### config.mk
export PLATFORM = asap7
export DESIGN_NAME = uart_rx_flat
export DESIGN_NICKNAME = d
export VERILOG_FILES = /design/src/rtl/uart_rx_if.sv /design/src/rtl/uart_rx.sv /design/src/flat_wrapper.sv
export SDC_FILE = /design/constraint.sdc
export NUM_CORES = 1
export LEC_CHECK = 0
export BUFFER_PORTS_ARGS = -buffer_cell BUFx2_ASAP7_75t_R
export CORE_ASPECT_RATIO = 1.4
export CORE_MARGIN = 0.5
export CORE_UTILIZATION = 30
export CORNER = WC
export CTS_CLUSTER_SIZE = 8
export DETAILED_ROUTE_END_ITERATION = 8
export HOLD_SLACK_MARGIN = 15.0
export PLACE_DENSITY = 0.55
export SLEW_MARGIN = 40
export SYNTH_ARGS = -nofsm -noshare
export SYNTH_HDL_FRONTEND = slang
export SYNTH_SLANG_ARGS = --single-unit
### constraint.sdc
# times in ps, capacitances in fF
create_clock -name clk -period 893 [get_ports clk]
set_input_delay 44.65 -clock clk [delete_from_list [all_inputs] [get_ports clk]]
set_output_delay 44.65 -clock clk [all_outputs]
set_load 1 [all_outputs]
### src/rtl/uart_rx_if.sv
// Signal bundle for uart_rx: serial line and enable in, received byte and status strobes out.
// master = receiver side, slave = the block that feeds the line and consumes the byte.
interface uart_rx_if;
    logic       i_run;
    logic       i_rx;
    logic [7:0] o_data;
    logic       o_valid;
    logic       o_frame_err;
    logic       o_parity_err;
    logic       o_busy;

    modport master (
        input  i_run, i_rx,
        output o_data, o_valid, o_frame_err, o_parity_err, o_busy
    );

    modport slave (
        output i_run, i_rx,
        input  o_data, o_valid, o_frame_err, o_parity_err, o_busy
    );
endinterface

### src/rtl/uart_rx.sv
// UART receiver for 8N1 frames (LSB first) with mid-bit sampling and frame-error detection.
// Optional feature macro UART_RX_PARITY_EN adds one even-parity bit between data and stop.
module uart_rx #(
    parameter int unsigned CLK_FREQ = 100_000_000,
    parameter int unsigned BAUD     = 115_200
) (
    input  logic      clk,
    input  logic      rst,
    uart_rx_if.master bus
);
    localparam int unsigned CLKS_PER_BIT = CLK_FREQ / BAUD;
    localparam int unsigned HALF_BIT     = CLKS_PER_BIT / 2;
    localparam int unsigned CNT_W        = $clog2(CLKS_PER_BIT);
    localparam logic [CNT_W-1:0] CNT_LAST  = CNT_W'(CLKS_PER_BIT - 1);
    localparam logic [CNT_W-1:0] HALF_LAST = CNT_W'(HALF_BIT - 1);
    localparam logic [CNT_W-1:0] CNT_ONE   = CNT_W'(1);

    typedef enum logic [2:0] {
        IDLE      = 3'd0,
        START     = 3'd1,
        DATA      = 3'd2,
        PARITY    = 3'd3,
        STOP      = 3'd4,
        WAIT_IDLE = 3'd5
    } state_t;

    state_t           state, state_n;
    logic [CNT_W-1:0] cnt, cnt_n;
    logic [2:0]       bit_idx, bit_idx_n;
    logic [7:0]       shift, shift_n;
    logic [7:0]       data, data_n;
    logic             valid, valid_n;
    logic             frame_err, frame_err_n;
    logic             busy, busy_n;
    logic             rx_meta, rx_s;
`ifdef UART_RX_PARITY_EN
    logic             par_bad, par_bad_n;
    logic             parity_err, parity_err_n;
`endif

    // Next-state and strobe logic; every sample point sits at a counter terminal value.
    always_comb begin
        state_n     = state;
        cnt_n       = cnt;
        bit_idx_n   = bit_idx;
        shift_n     = shift;
        data_n      = data;
        valid_n     = 1'b0;
        frame_err_n = 1'b0;
`ifdef UART_RX_PARITY_EN
        par_bad_n    = par_bad;
        parity_err_n = 1'b0;
`endif
        unique case (state)
            IDLE: begin
                if (bus.i_run && !rx_s) begin
                    state_n = START;
                    cnt_n   = '0;
                end
            end
            START: begin
                if (cnt == HALF_LAST) begin
                    cnt_n     = '0;
                    bit_idx_n = '0;
                    state_n   = rx_s ? IDLE : DATA;
                end else begin
                    cnt_n = cnt + CNT_ONE;
                end
            end
            DATA: begin
                if (cnt == CNT_LAST) begin
                    cnt_n   = '0;
                    shift_n = {rx_s, shift[7:1]};
                    if (bit_idx == 3'd7) begin
`ifdef UART_RX_PARITY_EN
                        state_n = PARITY;
`else
                        state_n = STOP;
`endif
                    end else begin
                        bit_idx_n = bit_idx + 3'd1;
                    end
                end else begin
                    cnt_n = cnt + CNT_ONE;
                end
            end
`ifdef UART_RX_PARITY_EN
            PARITY: begin
                if (cnt == CNT_LAST) begin
                    cnt_n     = '0;
                    par_bad_n = rx_s ^ (^shift);
                    state_n   = STOP;
                end else begin
                    cnt_n = cnt + CNT_ONE;
                end
            end
`endif
            STOP: begin
                if (cnt == CNT_LAST) begin
                    cnt_n = '0;
                    if (rx_s) begin
                        data_n  = shift;
                        valid_n = 1'b1;
`ifdef UART_RX_PARITY_EN
                        parity_err_n = par_bad;
`endif
                        state_n = IDLE;
                    end else begin
                        frame_err_n = 1'b1;
                        state_n     = WAIT_IDLE;
                    end
                end else begin
                    cnt_n = cnt + CNT_ONE;
                end
            end
            WAIT_IDLE: begin
                if (rx_s) begin
                    state_n = IDLE;
                end
            end
            default: begin
                state_n = IDLE;
                cnt_n   = '0;
            end
        endcase

        // Disable wins over everything: abort the frame silently, keep the last byte.
        if (!bus.i_run) begin
            state_n     = IDLE;
            cnt_n       = '0;
            data_n      = data;
            valid_n     = 1'b0;
            frame_err_n = 1'b0;
`ifdef UART_RX_PARITY_EN
            parity_err_n = 1'b0;
`endif
        end

        busy_n = (state_n != IDLE);
    end

    always_ff @(posedge clk) begin
        if (rst) begin
            rx_meta   <= 1'b1;
            rx_s      <= 1'b1;
            state     <= IDLE;
            cnt       <= '0;
            bit_idx   <= '0;
            shift     <= '0;
            data      <= '0;
            valid     <= 1'b0;
            frame_err <= 1'b0;
            busy      <= 1'b0;
`ifdef UART_RX_PARITY_EN
            par_bad    <= 1'b0;
            parity_err <= 1'b0;
`endif
        end else begin
            rx_meta   <= bus.i_rx;
            rx_s      <= rx_meta;
            state     <= state_n;
            cnt       <= cnt_n;
            bit_idx   <= bit_idx_n;
            shift     <= shift_n;
            data      <= data_n;
            valid     <= valid_n;
            frame_err <= frame_err_n;
            busy      <= busy_n;
`ifdef UART_RX_PARITY_EN
            par_bad    <= par_bad_n;
            parity_err <= parity_err_n;
`endif
        end
    end

    assign bus.o_data      = data;
    assign bus.o_valid     = valid;
    assign bus.o_frame_err = frame_err;
    assign bus.o_busy      = busy;
`ifdef UART_RX_PARITY_EN
    assign bus.o_parity_err = parity_err;
`else
    assign bus.o_parity_err = 1'b0;
`endif

endmodule
### src/flat_wrapper.sv
// flat-port wrapper written by rule: the top's interface ports become plain ports
module uart_rx_flat 
#(
    parameter int unsigned CLK_FREQ = 100_000_000,
    parameter int unsigned BAUD     = 115_200
)
  (clk, rst, bus_i_run, bus_i_rx, bus_o_data, bus_o_valid, bus_o_frame_err, bus_o_parity_err, bus_o_busy);
  uart_rx_if bus_i ();
  input  logic clk;
  input  logic rst;
  input wire logic [$bits(bus_i.i_run)-1:0] bus_i_run;
  input wire logic [$bits(bus_i.i_rx)-1:0] bus_i_rx;
  output wire logic [$bits(bus_i.o_data)-1:0] bus_o_data;
  output wire logic [$bits(bus_i.o_valid)-1:0] bus_o_valid;
  output wire logic [$bits(bus_i.o_frame_err)-1:0] bus_o_frame_err;
  output wire logic [$bits(bus_i.o_parity_err)-1:0] bus_o_parity_err;
  output wire logic [$bits(bus_i.o_busy)-1:0] bus_o_busy;
  assign bus_i.i_run = bus_i_run;
  assign bus_i.i_rx = bus_i_rx;
  assign bus_o_data = bus_i.o_data;
  assign bus_o_valid = bus_i.o_valid;
  assign bus_o_frame_err = bus_i.o_frame_err;
  assign bus_o_parity_err = bus_i.o_parity_err;
  assign bus_o_busy = bus_i.o_busy;
  uart_rx #(.CLK_FREQ(CLK_FREQ), .BAUD(BAUD)) u_core (.clk(clk), .rst(rst), .bus(bus_i));
endmodule
Word level (Yosys, flattened, before mapping) --
Cells that the tools add are included.
Storage, ports and cells: flip-flop bits (word level) 37, output and inout port bits 12
Cells by class: equality and inequality tests 11, muxes and demuxes 20, bitwise operators 4, reduce and logical (&&, ||, !) cells 12, add/subtract/negate cells 2
Operators with widths (number):
- 10-bit one-hot mux with 4 select lines | 1
- 3-bit two-way mux | 11
- 10-bit two-way mux | 3
- 3-bit one-hot mux with 5 select lines | 1
- 10-bit by 1-bit adder with 10-bit output (second input constant) | 1
- 10-bit == test (second input constant) | 1
- 10-bit by 9-bit == test with 1-bit output (second input constant) | 1
- 3-bit == test (second input constant) | 3
- 4-bit AND reduction | 2
- 2-bit by 1-bit != test with 1-bit output (second input constant) | 3
- 3-bit one-hot mux with 2 select lines | 1
- 1-bit NOT | 4
- 2-bit AND reduction | 2
- 2-bit OR reduction | 2
- 4-bit OR reduction | 1
- 3-bit by 1-bit adder with 3-bit output (second input constant) | 1
- 3-bit by 1-bit == test with 1-bit output (second input constant) | 1
- 3-bit by 2-bit == test with 1-bit output (second input constant) | 1
- 3-bit zero test | 1
- 3-bit nonzero test | 1
- 1-bit two-way mux | 2
- 2-bit two-way mux | 1
- 2-bit != test (second input constant) | 1
- 2-bit nonzero test | 1
- other kinds (2) | 2

Depth between registers and ports, before layout --
Gate-level depths: netlist (run 1).
depth in word-level cells 6, mapped depth 8, mapped depth without buffers 5

Worst setup path after synthesis (run 1) --
OpenSTA, ideal clock, no wires.
path kind reg-to-reg, start point register u_core.cnt[9], end point register u_core.data[1], in the netlist u_core.bus.o_data[1], setup time 26.8 ps, buffers on the path 2, cell stages (with the launch flop) 8, setup slack 439.5 ps, arrival time 426.6 ps, cell sequence DFFHQNx1 OR2x2 OR4x1 OR5x1 BUFx6f NAND2x1 OA211x2 BUFx6f
On the way: longest elaborated chain between the ends 2
Ends and longest elaborated chain:
- from (decl) | line uart_rx.sv:28 | logic [CNT_W-1:0] cnt, cnt_n;
- from (signal assigned) | line uart_rx.sv:162 | cnt <= cnt_n;
- 10-bit == test | line uart_rx.sv:99 | if (cnt == CNT_LAST) begin
- 4-bit AND reduction (no line)
- to (signal assigned) | line uart_rx.sv:165 | data <= data_n;
- to (decl) | line uart_rx.sv:31 | logic [7:0] data, data_n;
Every way passes these cells. A chain may end at the register's enable or synchronous reset.

Worst setup path in the final report (run 1) --
start point register u_core.state[1], end point register u_core.data[4], in the netlist u_core.bus.o_data[4]
On the way: longest elaborated chain between the ends 2
Ends and longest elaborated chain:
- from (decl) | line uart_rx.sv:27 | state_t state, state_n;
- from (signal assigned) | line uart_rx.sv:161 | state <= state_n;
- 3-bit == test | line uart_rx.sv:54 | unique case (state)
- 4-bit AND reduction (no line)
Every way passes these cells.

==> results of run 1 <==
==> cell type report <==
cell class                 instances  area, um2  share of cell area [%]
clock buffer                       8      0.948                    3.07
inverter                          31       1.39                    4.49
multi-input combinational        129       13.6                    44.0
sequential                        37       10.8                    35.0
tap                               84       2.45                    7.95
tie                                1     0.0437                   0.142
timing repair buffer              21       1.63                    5.30
==> synthesized netlist by cell type <==
library cell / instances / share of area [%]
AND2x2: 12 / 3.7
AND3x1: 16 / 4.9
AND4x1: 5 / 1.8
AND5x1: 3 / 1.2
AO21x1: 5 / 1.5
AOI211x1: 3 / 1.8
AOI21x1: 1 / 0.41
AOI22x1: 1 / 0.51
BUFx12f: 1 / 0.92
BUFx2: 16 / 4.1
BUFx6f: 9 / 4.6
DFFHQNx1: 37 / 38
INVx1: 29 / 4.4
INVx2: 2 / 0.41
NAND2x1: 20 / 6.1
NOR2x1: 4 / 1.2
NOR3x1: 1 / 0.56
OA211x2: 19 / 7.8
OA21x2: 5 / 1.8
OA22x2: 1 / 0.51
OA31x2: 4 / 3.1
OAI21x1: 6 / 2.5
OR2x2: 5 / 1.5
OR2x6: 1 / 0.61
OR3x1: 10 / 3.1
OR3x2: 1 / 0.36
OR4x1: 3 / 1.1
OR5x1: 1 / 0.41
TIELOx1: 1 / 0.15
XNOR2x2: 1 / 0.56
XOR2x2: 1 / 0.56
==> cells in the final DEF, fill, tap and decap left out, types with 2 or more instances in the layout <==
cell type	count
NOR2x1	4
DFFHQNx1	37
AND2x2	12
INVx1	29
OAI21x1	6
AO21x1	5
BUFx4f	2
OA31x2	4
OA211x2	19
OR4x1	3
BUFx2	18
AOI211x1	3
BUFx4	5
NAND2x1	20
AND3x1	16
INVx2	2
OR3x1	10
AND4x1	5
AND5x1	3
OR2x2	5
OA21x2	5
BUFx3	2
==> worst paths after layout <==
path                                        to  slack (ps)                        from  cells after the start
max          u_core.bus.o_data[4]$_SDFFE_PP0P_         428  u_core.state[1]$_SDFF_PP0_                      5
min                  u_core.rx_meta$_SDFF_PP1_          23                    bus_i_rx                      3
max reg2reg  u_core.bus.o_data[4]$_SDFFE_PP0P_         428  u_core.state[1]$_SDFF_PP0_                      5
min reg2reg             u_core.rx_s$_SDFF_PP1_          68   u_core.rx_meta$_SDFF_PP1_                      1
==> routing by layer <==
metal	up-vias	global-route usage [%]	wire, um
M1	745	-	-
M2	935	9.66	169
M3	56	11.8	254
M4	13	1.64	20
M5	0	1.37	8
M6	0	0	0
M7	-	0	0
==> metrics by stage <==
stage | std cells | utilization, %
after global routing | 311 | 33.3
after floorplan | 224 | -
after detailed placement | 297 | 31.7
final | 311 | 33.3
after CTS | 308 | 33.0
after global placement | 297 | 31.7
==> report_power, final <==
group	total, mW	internal (mW)	switching [mW]
Sequential	0.0388	0.0386	0.000167
Combinational	0.00219	0.000781	0.00112
Clock	0.0272	0.0147	0.0125
Total	0.0682	0.0541	0.0137
==> worst max-delay path: cells and delay by family, from the launching register on <==
family / cells / cell delay [ps]
buf+inv: 1 / 49
compound gates: 1 / 44
simple gates: 3 / 223
flops: 1 / 126
==> kinds of logic (layout without fill, tap and decap cells) <==
| kind of cell | count (synthesis) | in the layout | synth area share (%) |
|---|---|---|---|
| simple gates | 82 | 82 | 26.6 |
| buf+inv | 57 | 60 | 14.5 |
| compound gates | 45 | 45 | 19.9 |
| flops | 37 | 37 | 37.8 |
| xor+xnor | 2 | 2 | 1.12 |
| other cells | 1 | 1 | 0.153 |
==> registers in the layout, summed over array words and instances, names as in the netlist <==
register and flops:
u_core.cnt 10, u_core.bus.o_data 8, u_core.shift 8, u_core.bit_idx 3
u_core.state 3, u_core.bus.o_busy 1, u_core.bus.o_frame_err 1, u_core.bus.o_valid 1
u_core.rx_meta 1, u_core.rx_s 1
==> timing repair <==
| item | CTS | global route |
|---|---|---|
| setup buffers | 0 | 0 |
| resized for setup | 0 | 0 |
| endpoints found under the setup margin | 0 | 0 |
| endpoints found under the hold margin | 2 | 0 |
| hold buffers | 3 | 0 |
==> metrics.txt, run 1 <==
Fillers=467; fin. max-slew vios=0; worst slew pin tran=152 ps; gr ovfl total=0; drc violations=0; Ports=16; number of synthesized register bits=37; Num Clock Sinks=37; max cap viols=0; final net count=230; Initial Utilization=30.9%; CP peak stage delay=131 ps; worst-skew pair later-pin latency=79 ps; critical path data required time=952 ps; post-synthesis cell count=224; first-pass GRT wire length=744 um; PnR Total Power=68.2 uW; Critical Path Start Type=flip-flop; PortBufs=14; placed inst area=29.3 um2; mapped cell area=28.5 um2; post-layout min period=465 ps; Post-Syn Nets=228; P_leak=404 nW; Arr. time, crit path=524 ps; Slew HR=52.5%; VDD IR max=0.645 mV; die width=9.24 um; via/cell ratio=5.62; RSZ-0062 raised after global routing=false; ant diodes=0; core area=92.5 um2; GRT Util Overall=5.11%; Mean Syn Cell Area=0.127 um2; Root Buffer=BUFx4; fraction of final layout cells sized beyond drive strength 1=35.7%; WL/cell=1.46 um; CTS tree=built; number of buffers created by CTS=5; Final Cycle Share=52.1%; drt total wl=453 um; full die area=116 um2; pin count of the biggest net entering global routing=21; Highest Clock Rate=2.15 GHz; Clock Path Buffers=2; num rows=42; DR iter-0 viols=23; crit path max fanout=12; Hold Vio Cnt, Final=0; setup tns final=0 ps; H-tree levels=2; final setup vio count=0; setup ws final=428 ps; design area=30.8 um2; Hold Path Class=in -> reg; chip height=12.5 um; antenna viol nets, final=0; Via Count=1749; crit end category=flip-flop; status=finished, final reports clean; Reg clk slew, reported paths=33 ps; Setup Skew=4.88 ps; post-DP HPWL=349 um; crit path cell chain=INVx1 -> OR3x1 -> OR5x1 -> NAND2x1 -> OA211x2; gpl congestion=0.494; Critical-path top delay cell=OR5x1; synth-to-layout area growth=8.02%; Cell Pwr Density=2210 nW/um2; sequential-to-total area share from yosys stat=37.8%; Place WS=431 ps; Yosys warnings=1; DR pass1 iterations=3; WHS=23.3 ps; vias in the first global route=1646; critical path class=reg -> reg; Unique masters post-synth=31
Power figures use the tool's default switching activity.
==> run 2, diff against run 1 <==
==> constraint.sdc (replaced) <==
# times in ps, capacitances in fF
create_clock -name clk -period 450 [get_ports clk]
set_input_delay 22.5 -clock clk [delete_from_list [all_inputs] [get_ports clk]]
set_output_delay 22.5 -clock clk [all_outputs]
set_load 1 [all_outputs]
==> run 2 against run 1 <==
Utilization up 0.49 points. Worst hold slack better by 7.0 ps. Sequential share of layout area down 0.51 points. First-iteration DRC count up 70%. Largest power group unchanged.
==> metrics.txt, run 2 (synthesis results as in run 1) <==
gr ovfl total=0 (unchanged); first-pass GRT wire length=734 um (-1.3%); number of buffers created by CTS=5 (unchanged); Clock Path Buffers=2 (unchanged); Highest Clock Rate=2.37 GHz (+10%); M3 wire len=246 um (-3.1%); switching share of total power=21.0% (+0.89 points); DR pass1 iterations=3 (unchanged); antenna viol nets, final=0 (unchanged); r2r endpoint=u_core.bus.o_data[4]$_SDFFE_PP0P_; fraction of final layout cells sized beyond drive strength 1=38.1% (+2.5 points); drc violations=0 (unchanged); Int Pwr=99.0 uW (+83%); H-tree levels=2 (unchanged); final net count=240 (+4.3%); max cap viols=0 (unchanged); full die area=116 um2 (unchanged); HP Start=bus_i_run; via/cell ratio=5.62 (-0.15%); core area=92.5 um2 (unchanged); VDD IR max=1.32 mV (+100%); Flop pwr share=61.1% (+4.2 points); hold path depth=3 (unchanged); commonest non-fill, non-tap cell in the layout=DFFHQNx1; Hold EP=u_core.cnt[0]$_SDFFE_PP0P_; critical path class=reg -> reg; P_leak=411 nW (+1.8%); Ports=16 (unchanged); Slew HR=72.2% (+20 points); Reg-to-Reg Start=u_core.cnt[2]$_SDFFE_PP0P_; Critical Path Start Type=flip-flop; chip height=12.5 um (unchanged); Hold Vio Cnt, Final=0 (unchanged); setup tns final=0 ps (unchanged); critical path data required time=509 ps (-443 ps); fin. max-slew vios=0 (unchanged); Final Cycle Share=93.8% (+42 points); WL/cell=1.43 um (-1.7%); Reg clk slew, reported paths=34 ps (about the same); M2 wire length=183 um (+8.3%); area of the multi-input gates=13.6 um2 (unchanged); CTS tree=built; PortBufs=14 (unchanged); uppermost layer routed=M5; Clock power frac=35.2% (-4.7 points); FF+latch area=10.8 um2 (unchanged); worst slew pin tran=89.1 ps (-62.9 ps); RSZ-0062 raised after global routing=false; placed inst area=30.1 um2 (+2.7%); crit path from=u_core.cnt[2]$_SDFFE_PP0P_; Num Clock Sinks=37 (unchanged); GRT Util Overall=5.00% (-0.11 points); drt total wl=458 um (+1.1%); Cell Pwr Density=4030 nW/um2 (+82%); Via Count=1797 (+2.7%); switching power total=26.5 uW (+93%); Largest register FFs=10 (unchanged); Comb pwr share=3.7% (+0.5 points); DR WL M4=20 um (unchanged); Biggest register=u_core.cnt; commonest non-fill, non-tap cells in the layout=37 x DFFHQNx1, 31 x BUFx2, 29 x INVx1; Fillers=468 (+0.21%); status=finished, final reports clean; ant diodes=0 (unchanged); flop2flop setup slack=28 ps (-400 ps); synth-to-layout area growth=9.61%; post-DP HPWL=345 um (-1.1%); worst-skew pair later-pin latency=79 ps (about the same); num rows=42 (unchanged); die width=9.24 um (unchanged); post-layout min period=422 ps (-43.0 ps); pin count of the biggest net entering global routing=21 (unchanged); crit end category=flip-flop; gpl congestion=0.504 (+2.2%); vias in the first global route=1750 (+6.3%); crit path max fanout=12 (unchanged); design area=31.3 um2 (+1.5%); Root Buffer=BUFx4; Hold Path Class=in -> reg; final setup vio count=0 (unchanged); Initial Utilization=30.9% (unchanged); Arr. time, crit path=481 ps (-43 ps); FF-to-FF path depth=6 (+1); Setup Skew=5.52 ps (+0.641 ps); DR iter-0 viols=39 (+70%)
-- run 2: changes by cell type in the layout (fill, tap and decap cells not counted) --
cell / before / now
BUFx10: 1 / 0
BUFx2: 18 / 31
BUFx3: 2 / 0
BUFx4f: 2 / 1
-- run 2: power groups by stage --
| stage | logic [mW] | clock network (mW) | registers [mW] |
|---|---|---|---|
| after floorplan | 0.00295 | 0 | 0.0800 |
| after global placement | 0.00404 | 0 | 0.0799 |
| after detailed placement | 0.00403 | 0 | 0.0799 |
| after CTS | 0.00460 | 0.0452 | 0.0769 |
| after global routing | 0.00493 | 0.0474 | 0.0768 |
| final | 0.00468 | 0.0444 | 0.0769 |
-- run 2: repair_timing --
action,in CTS,in global routing
hold buffers,5,1
hold endpoints to repair,2,1
setup buffers,0,0
resized for setup,0,0
-- run 2: through the flow --
| stage | total power, mW | hold WS [ps] | cells | setup slack, ps | util (%) |
|---|---|---|---|---|---|
| 2_1_floorplan | 0.0829 | 15.5 | 224 | 0.312 | - |
| 3_3_place_gp | 0.0839 | 57.6 | 307 | 35.1 | 32.6 |
| 3_5_place_dp | 0.0839 | 58.3 | 307 | 28.6 | 32.6 |
| 4_1_cts | 0.127 | 15.5 | 319 | 27.0 | 33.7 |
| 5_1_grt | 0.129 | 29.8 | 320 | 13.8 | 33.8 |
| 6_report | 0.126 | 30.3 | 320 | 27.9 | 33.8 |
-- run 2: worst max path at each step --
stage	cells after the start	to
detailed placement	6	u_core.bus.o_data[4]$_SDFFE_PP0P_
CTS	6	u_core.bus.o_data[4]$_SDFFE_PP0P_
global route	6	u_core.bus.o_data[4]$_SDFFE_PP0P_
finish	6	u_core.bus.o_data[4]$_SDFFE_PP0P_
floorplan	7	u_core.bus.o_data[1]$_SDFFE_PP0P_
global placement	6	u_core.bus.o_data[4]$_SDFFE_PP0P_
-- run 2: worst max-delay path, cell delays in order (launching register included) --
cell and delay [ps]:
DFFHQNx1 112, NAND2x1 23, OR4x1 75, OR5x1 70, BUFx2 56, NAND2x1 24
OA211x2 40
-- run 2: area by class of cell --
cell class,count,share of cell area (%)
Tap cell,84,7.83
Sequential cell,37,34.5
Clock buffer,7,2.24
Tie cell,1,0.140
Timing Repair Buffer,31,7.46
Inverter,31,4.43
Multi-Input combinational cell,129,43.4
-- run 2: metal layers --
metal  track usage, %  vias to the layer above
M1                  -                      764
M2               9.59                      961
M3               11.6                       59
M4               1.50                       13
M5               1.18                        0
M6                  0                        0
M7                  0                        -
